### src/rtl/bcd_to_binary_seq.sv
// Sequential reverse double-dabble: packed BCD in, binary out, one shift/correct step per clock.
// Optional B2B_EARLY_EXIT_EN finishes as soon as the BCD half of the shift register is empty.
module bcd_to_binary_seq #(
    parameter int DIGITS = 4,
    parameter int BIN_W  = 14
) (
    input  logic                  clk,
    input  logic                  rst_n,
    input  logic                  in_valid,
    output logic                  in_ready,
    input  logic [4*DIGITS-1:0]   bcd_in,
    output logic                  out_valid,
    input  logic                  out_ready,
    output logic [BIN_W-1:0]      bin_out,
    output logic                  err_digit
);
    // state | meaning
    // IDLE  | waiting for a request, in_ready high
    // CONV  | one shift-right plus nibble correction per edge
    // DONE  | result held until out_ready

    localparam int HALF = 4 * DIGITS;
    localparam int SW   = 8 * DIGITS;
    localparam int CW   = $clog2(HALF + 1);
    localparam logic [CW-1:0] STEPS = CW'(HALF);

    typedef enum logic [1:0] {IDLE, CONV, DONE} state_t;

    state_t          state;
    logic [SW-1:0]   s;
    logic [CW-1:0]   cnt;
    logic [SW-1:0]   s_step;
    logic [CW-1:0]   cnt_nxt;
    logic            bad_digit;
    logic            early_hit;
    logic [HALF-1:0] early_val;

    function automatic logic [SW-1:0] correct(input logic [SW-1:0] v);
        logic [SW-1:0] r;
        r = v;
        for (int i = 0; i < DIGITS; i++) begin
            if (r[HALF+4*i +: 4] >= 4'd8)
                r[HALF+4*i +: 4] = r[HALF+4*i +: 4] - 4'd3;
        end
        return r;
    endfunction

    function automatic logic any_bad(input logic [HALF-1:0] v);
        logic b;
        b = 1'b0;
        for (int i = 0; i < DIGITS; i++) begin
            if (v[4*i +: 4] > 4'd9)
                b = 1'b1;
        end
        return b;
    endfunction

    // Zero-extend or truncate the binary half to the output width.
    function automatic logic [BIN_W-1:0] to_bin(input logic [HALF-1:0] v);
        logic [HALF+BIN_W-1:0] ext;
        ext = {{BIN_W{1'b0}}, v};
        return ext[BIN_W-1:0];
    endfunction

    assign s_step    = correct(s >> 1);
    assign cnt_nxt   = cnt + CW'(1);
    assign bad_digit = any_bad(bcd_in);
    assign early_val = s[HALF-1:0] >> (STEPS - cnt);

`ifdef B2B_EARLY_EXIT_EN
    assign early_hit = (s[SW-1:HALF] == '0);
`else
    assign early_hit = 1'b0;
`endif

    always_ff @(posedge clk or negedge rst_n) begin
        if (!rst_n) begin
            state     <= IDLE;
            in_ready  <= 1'b1;
            out_valid <= 1'b0;
            bin_out   <= '0;
            err_digit <= 1'b0;
            s         <= '0;
            cnt       <= '0;
        end else begin
            case (state)
                IDLE: begin
                    if (in_valid && in_ready) begin
                        in_ready <= 1'b0;
                        if (bad_digit) begin
                            err_digit <= 1'b1;
                            bin_out   <= '0;
                            out_valid <= 1'b1;
                            state     <= DONE;
                        end else begin
                            s         <= {bcd_in, {HALF{1'b0}}};
                            cnt       <= '0;
                            err_digit <= 1'b0;
                            state     <= CONV;
                        end
                    end
                end
                CONV: begin
                    if (early_hit) begin
                        bin_out   <= to_bin(early_val);
                        out_valid <= 1'b1;
                        state     <= DONE;
                    end else begin
                        s   <= s_step;
                        cnt <= cnt_nxt;
                        if (cnt_nxt == STEPS) begin
                            bin_out   <= to_bin(s_step[HALF-1:0]);
                            out_valid <= 1'b1;
                            state     <= DONE;
                        end
                    end
                end
                DONE: begin
                    if (out_ready) begin
                        out_valid <= 1'b0;
                        in_ready  <= 1'b1;
                        state     <= IDLE;
                    end
                end
                default: begin
                    state     <= IDLE;
                    in_ready  <= 1'b1;
                    out_valid <= 1'b0;
                end
            endcase
        end
    end

endmodule

### config.mk
export PLATFORM = ihp-sg13g2
export DESIGN_NAME = bcd_to_binary_seq
export DESIGN_NICKNAME = d
export VERILOG_FILES = /design/src/rtl/bcd_to_binary_seq.sv
export SDC_FILE = /design/constraint.sdc
export NUM_CORES = 1
export LEC_CHECK = 0
export BUFFER_PORTS_ARGS = -buffer_cell sg13g2_buf_2
export CAP_MARGIN = 25
export CELL_PAD_IN_SITES_DETAIL_PLACEMENT = 1
export CELL_PAD_IN_SITES_GLOBAL_PLACEMENT = 1
export CORE_MARGIN = 20
export CORE_UTILIZATION = 42
export CTS_CLUSTER_DIAMETER = 200
export DETAILED_ROUTE_END_ITERATION = 6
export PLACE_DENSITY = 0.74
export SLEW_MARGIN = 20
export SYNTH_ARGS = -nofsm -noshare
export SYNTH_HDL_FRONTEND = slang
export SYNTH_SLANG_ARGS = --single-unit
### constraint.sdc
create_clock -name clk -period 1 [get_ports clk]
set_input_delay 0.2 -clock clk [delete_from_list [all_inputs] [get_ports clk]]
set_output_delay 0.2 -clock clk [all_outputs]
set_load 0.02 [all_outputs]
==> metrics.yaml, run 1 <==
maxSlewViolCount: 0
finalInstanceArea_um2: 6150
rr_startpoint: "state[1]$_DFFE_PN0P_"
port_buffers: 36
grt_max_degree: 9
dieArea_um2: 22100
grt_pass1_vias: 2564
core_area_um2: 11500
dpl.cell_count: 378
worstPathArrival_ps: 1130
cts.sinks: 55
path_max_fanout: 7
netlist_area_um2: 4970
cap_viol_max_count: 0
cts_max_path_buffers: 2
seqPwrFrac_pct: 60.3
hp-start: "bcd_in[8]"
dpl.hpwl_um: 7950
violations: "negative setup slack"
synth-seq-area-share_pct: 54.2
rsz0062_at_grt: "true"
slew_headroom_pct: 90.1
cts_tree: "built"
hold_path_class: "in -> reg"
synth_top_flop_cell: "dfrbpq_1"
gp_congestion: 0.481
antenna_found_initial: 0
first_pass_iters: 4
placed_area_um2: 5820
routedWlPerCell_um: 26.3
nNetsFinal: 416
p_clk_share_pct: 10.9
place_worst_setup_slack_ps: -291
synth.distinct_cells: 30
clk_pin_slew_ps: 50
final_cells: 395
yosysWarningCount: 1
ir_worst_vdd_v: 0.0122
syn_area_per_cell_um2: 17.2
rows: 28
top_level_ports: 37
fillers: 781
ff2ff_setup_slack_ps: -20
final.setup.worst_slack_ps: -15.7
critical_path.startpoint: "state[1]$_DFFE_PN0P_"
fp.dieW_um: 149
taps: 0
cp.required_ps: 1110
cts-root-buf: "buf_4"
drc: 0
drt-total-wl_um: 10400
intPower_w: 0.00545
period_needed_ps: 1020
ys_seq_elements: 55
multi_input_area_um2: 1990
clock.fmax_ghz: 0.985
startpoint_type: "flip-flop"
p_sw_share_pct: 26.5
regArea_um2: 2700
power.switching_w: 0.00196
grt_use_total_pct: 6.64
die_h_um: 149
viasPerCell: 6.09
antenna_cells: 0
cellLeakagePower_nw: 332
skew_ps: 10.3
synth_fp_nets: 309
drt_iter0_markers: 129
tightest_slew_ps: 249
drv_fanout: 0
setup_viol: 4
globalRouteOverflowTotal: 0
critPathCaptureType: "flip-flop"
status: "finished, violations left"
hold_ws_ps: 142
drive_above_1_share_pct: 25.3
initial_core_util_pct: 43.3
htree_levels: 3
vias: 2406
synthCells: 289
cts_buffers: 9
power.share.combinational_pct: 28.8
timing.final.hold_violations: 0
ant_nets: 0
syn_to_final_growth_pct: 23.6
crit_type: "reg -> reg"
grt_pass1_wl_um: 16500
clk_latency_ps: 250
powerDensity_nw_per_um2: 1210
min_period_over_period_pct: 102
## flip-flops by register name (all words and copies together) (netlist names)
signal and count:
in_ready 1, s 31, bin_out 14, cnt 5, err_digit 1, out_valid 1, state 2
## kinds of logic after synthesis
group / count (synthesis) / synth area share, %
AO/OA/AOI/OAI: 71 / 15.3
multiplexers: 1 / 0.365
flip-flops: 55 / 54.2
AND/OR/NAND/NOR: 119 / 21.2
XOR/XNOR: 8 / 2.34
buffers and inverters: 35 / 6.61
## power by group through the flow
| stage | logic, W | registers [W] | clock network (W) |
|---|---|---|---|
| 4_1_cts | 0.00211 | 0.00446 | 0.000833 |
| 2_1_floorplan | 0.00112 | 0.00460 | 0 |
| 3_5_place_dp | 0.00209 | 0.00450 | 0 |
| 6_report | 0.00214 | 0.00447 | 0.000807 |
| 3_3_place_gp | 0.00201 | 0.00447 | 0 |
| 5_1_grt | 0.00238 | 0.00454 | 0.000899 |
## layout make-up
type	instances	share of cell area (%)
Clock inverter	1	0.0886
Inverter	16	1.42
Clock buffer	9	2.13
Sequential cell	55	44.0
Timing Repair Buffer	115	20.0
Multi-Input combinational cell	199	32.4
## worst paths after layout
| check | cells past startpoint | to |
|---|---|---|
| max | 6 | s[29]$_DFFE_PN0P_ |
| min | 3 | s[24]$_DFFE_PN0P_ |
| max reg2reg | 6 | s[29]$_DFFE_PN0P_ |
| min reg2reg | 2 | bin_out[0]$_DFFE_PN0P_ |
| max in group asynchronous | 2 | bin_out[1]$_DFFE_PN0P_ |
| min in group asynchronous | 1 | s[12]$_DFFE_PN0P_ |
## synthesized netlist by cell type (2+ instances only)
master	number	share of area, %
xnor2_1	3	0.88
o21ai_1	36	6.6
xor2_1	5	1.5
and2_1	23	4.2
inv_1	16	1.8
a22oi_1	3	0.65
nand3_1	14	2.6
a221oi_1	9	2.6
buf_8	4	1.9
buf_2	9	1.6
dfrbpq_1	55	54
buf_1	3	0.44
buf_4	3	0.88
nor3_2	2	0.66
nor2b_1	3	0.55
nor2_1	12	1.8
nand4_1	3	0.66
nor3_1	3	0.55
a21o_1	16	4.1
a21oi_1	6	1.1
nand2b_1	19	3.5
nor4_1	5	1.1
nand2_1	30	4.4
## cells in the final DEF, fill, tap and decap left out, types with 4 or more instances in the layout
cell type / synthesis / final
a21oi_1: 6 / 6
buf_1: 3 / 44
dfrbpq_2: 0 / 4
and2_1: 23 / 21
nor2_1: 12 / 11
xor2_1: 5 / 5
inv_1: 16 / 17
nand2_1: 30 / 28
o21ai_1: 36 / 36
a221oi_1: 9 / 9
buf_8: 4 / 13
buf_2: 9 / 50
dfrbpq_1: 55 / 51
a21o_1: 16 / 16
buf_4: 3 / 16
nor4_1: 5 / 4
nand3_1: 14 / 14
nand2b_1: 19 / 17
## metal layers
metal	routed length, µm	GRT usage (%)	up-vias
Metal1	-	-	1244
Metal3	4480	9.99	26
Metal5	0	0	-
Metal2	5830	17.5	1136
Metal4	98	0	0
## critical path, stage by stage, from the launching register on
cell      delay (ps)
dfrbpq_2         200
nand2b_2         140
buf_2            100
nand2b_2         110
buf_8            100
nor4_1           160
a221oi_1          80
## metrics by stage
| step | power (W) | utilization [%] | setup TNS [ps] |
|---|---|---|---|
| CTS | 0.00741 | 52.4 | -6.44 |
| floorplan | 0.00571 | - | 0 |
| global placement | 0.00649 | 50.7 | -11180 |
| detailed placement | 0.00659 | 50.7 | -12310 |
| global route | 0.00782 | 53.5 | -1260 |
| finish | 0.00741 | 53.5 | -32.2 |
## repair_timing
item | CTS | global route
setup endpoints to repair | 27 | 47
gates resized for setup | 6 | 20
setup buffers | 5 | 2
pin swaps | 4 | 13
gates cloned | 0 | 0
hold buffers | 0 | 0
No activity file was read; power rests on OpenSTA's default activity.
==> run 2, diff against run 1 <==
BUFFER_PORTS_ARGS = -buffer_cell sg13g2_buf_4   (was -buffer_cell sg13g2_buf_2)
CORE_MARGIN = default   (was 20)
==> run 2 against run 1 <==
  * Highest routed layer unchanged
  * Worst hold slack better by 16 ps
  * Largest cell class unchanged
  * Cell count increased by 1.8%
  * Critical path type unchanged
  * Register-to-register slack about the same
  * Combinational power grew 9.8%
  * Critical endpoint is now bin_out[1]$_DFFE_PN0P_
  * The run still ends with negative setup slack unresolved
  * Clock power decreased by 1%
  * Clock skew down 3.5 ps
==> metrics.yaml, run 2 (same netlist as run 1, synthesis figures left out) <==
clock.fmax_ghz: 0.975  # -0.97%
nNetsFinal: 423  # +1.7%
viasPerCell: 5.96  # -2.1%
skew_ps: 6.77  # -3.54 ps
ff2ff_setup_slack_ps: -30  # about the same
port_buffers: 36  # unchanged
routedWlPerCell_um: 25.8  # -2.2%
setup_viol: 10  # +6
critical_path.startpoint: "state[1]$_DFFE_PN0P_"
setup-tns-final_ps: -110  # -78.2 ps
globalRouteOverflowTotal: 0  # unchanged
cts-root-buf: "buf_4"
status: "finished, violations left"
taps: 0  # unchanged
drv_fanout: 0  # unchanged
top_regs: "s (31), bin_out (14), cnt (5)"
cts_tree: "built"
reg2reg_to: "bin_out[1]$_DFFE_PN0P_"
hold_path_class: "in -> reg"
wl_metal3_um: 4280  # -4.5%
rr_startpoint: "state[1]$_DFFE_PN0P_"
drt-total-wl_um: 10400  # -0.50%
cts_max_path_buffers: 2  # unchanged
tightest_slew_ps: 197  # -51.9 ps
cap_viol_max_count: 0  # unchanged
timing.final.hold_violations: 0  # unchanged
period_needed_ps: 1030  # +9.91 ps
multi_input_area_um2: 1990  # -0.18%
initial_core_util_pct: 43.3  # unchanged
worstPathArrival_ps: 1140  # about the same
rows: 28  # unchanged
vias: 2396  # -0.42%
cts_hold_buf: 0  # unchanged
antenna_found_initial: 0  # unchanged
drt_iter0_markers: 131  # +1.6%
rsz0062_at_grt: "true"
largest_register: "s"
crit_path_end: "bin_out[1]$_DFFE_PN0P_"
ant_nets: 0  # unchanged
path_max_fanout: 4  # -3
hold_ws_ps: 158  # +15.8 ps
cp.required_ps: 1110  # about the same
grt_use_total_pct: 6.90  # +0.26 points
syn_to_final_growth_pct: 27.8
dieArea_um2: 20700  # -6.6%
ir_worst_vdd_v: 0.0101  # -17%
drc: 0  # unchanged
p_total_w: 0.00763  # +2.9%
crit_type: "reg -> reg"
top_level_ports: 37  # unchanged
fp.dieW_um: 144  # -3.4%
cts_buffers: 9  # unchanged
min_period_over_period_pct: 103  # +0.99 points
antenna_cells: 0  # unchanged
grt_pass1_vias: 2567  # +0.12%
startpoint_type: "flip-flop"
slew_headroom_pct: 92.2  # +2.1 points
violations: "negative setup slack"
critPathCaptureType: "flip-flop"
powerDensity_nw_per_um2: 1200  # -0.46%
grt_pass1_wl_um: 16100  # -2.4%
dpl.hpwl_um: 7770  # -2.3%
reg2reg_depth: 5  # -1
drive_above_1_share_pct: 23.9  # -1.4 points
core_area_um2: 11500  # unchanged
cellLeakagePower_nw: 323  # -2.6%
final.setup.worst_slack_ps: -25.6  # -9.91 ps
grt_max_degree: 9  # unchanged
regArea_um2: 2700  # -0.13%
first_pass_iters: 4  # unchanged
wl_metal2_um: 5960  # +2.2%
final_common_cell: "dfrbpq_1"
gp_congestion: 0.493  # +2.4%
cts.sinks: 55  # unchanged
clk_latency_ps: 240  # about the same
fillers: 778  # -0.38%
layout_common_cells: "dfrbpq_1, buf_4, buf_1, o21ai_1, nand2_1"
clk_pin_slew_ps: 50  # about the same
largest_register_ffs: 31  # unchanged
maxSlewViolCount: 0  # unchanged
routed-wl-metal4_um: 120  # +22%
htree_levels: 3  # unchanged
die_h_um: 144  # -3.4%
==> run 2: layout make-up <==
| type | instances | share of cell area, % |
|---|---|---|
| clock inverters | 1 | 0.0856 |
| inverters | 16 | 1.37 |
| flip-flops and latches | 55 | 42.4 |
| multi-input cells | 199 | 31.3 |
| clock buffers | 9 | 2.06 |
| repair buffers | 122 | 22.7 |
==> run 2: worst min-delay path by stage <==
stage                          start                endpoint  slack, ps  cells past startpoint
floorplan           s[1]$_DFFE_PN0P_  bin_out[0]$_DFFE_PN0P_        260                      2
global placement    s[1]$_DFFE_PN0P_  bin_out[0]$_DFFE_PN0P_        280                      2
detailed placement  s[1]$_DFFE_PN0P_  bin_out[0]$_DFFE_PN0P_        280                      2
CTS                        bcd_in[8]       s[24]$_DFFE_PN0P_        150                      3
global route                   rst_n        s[7]$_DFFE_PN0P_        150                      1
finish                     bcd_in[8]       s[24]$_DFFE_PN0P_        160                      3
==> run 2: layer usage <==
metal | track usage (%) | vias to the layer above | part of all wire, %
Metal1 | - | 1251 | -
Metal2 | 18.0 | 1123 | 58
Metal3 | 10.5 | 22 | 41
Metal4 | 0 | 0 | 1.2
Metal5 | 0 | - | 0
==> run 2: worst max-delay path, stage by stage (launching register included) <==
cell      delay [ps]
dfrbpq_2         190
nand2b_2         130
nor3_2           190
and2_2           170
buf_1            130
o21ai_1          100
==> run 2: where the power goes <==
part           internal (W)  total, W  switching (W)
logic               0.00118   0.00235        0.00117
registers           0.00410   0.00449       0.000390
clock network      0.000335  0.000799       0.000464
==> run 2: per-stage QoR <==
step / cell area, µm² / setup slack [ps] / utilization [%] / cells
2_1_floorplan: 4970 / 8.02 / - / 289
3_3_place_gp: 5960 / -189 / 51.9 / 377
3_5_place_dp: 5960 / -217 / 51.9 / 377
4_1_cts: 6170 / -34.7 / 53.7 / 393
5_1_grt: 6360 / -112 / 55.4 / 402
6_report: 6360 / -25.6 / 55.4 / 402
==> run 2: timing repair <==
action,4_1_cts,5_1_grt
pin swaps,3,16
setup buffers,6,9
gates resized for setup,3,21
setup endpoints to repair,21,41
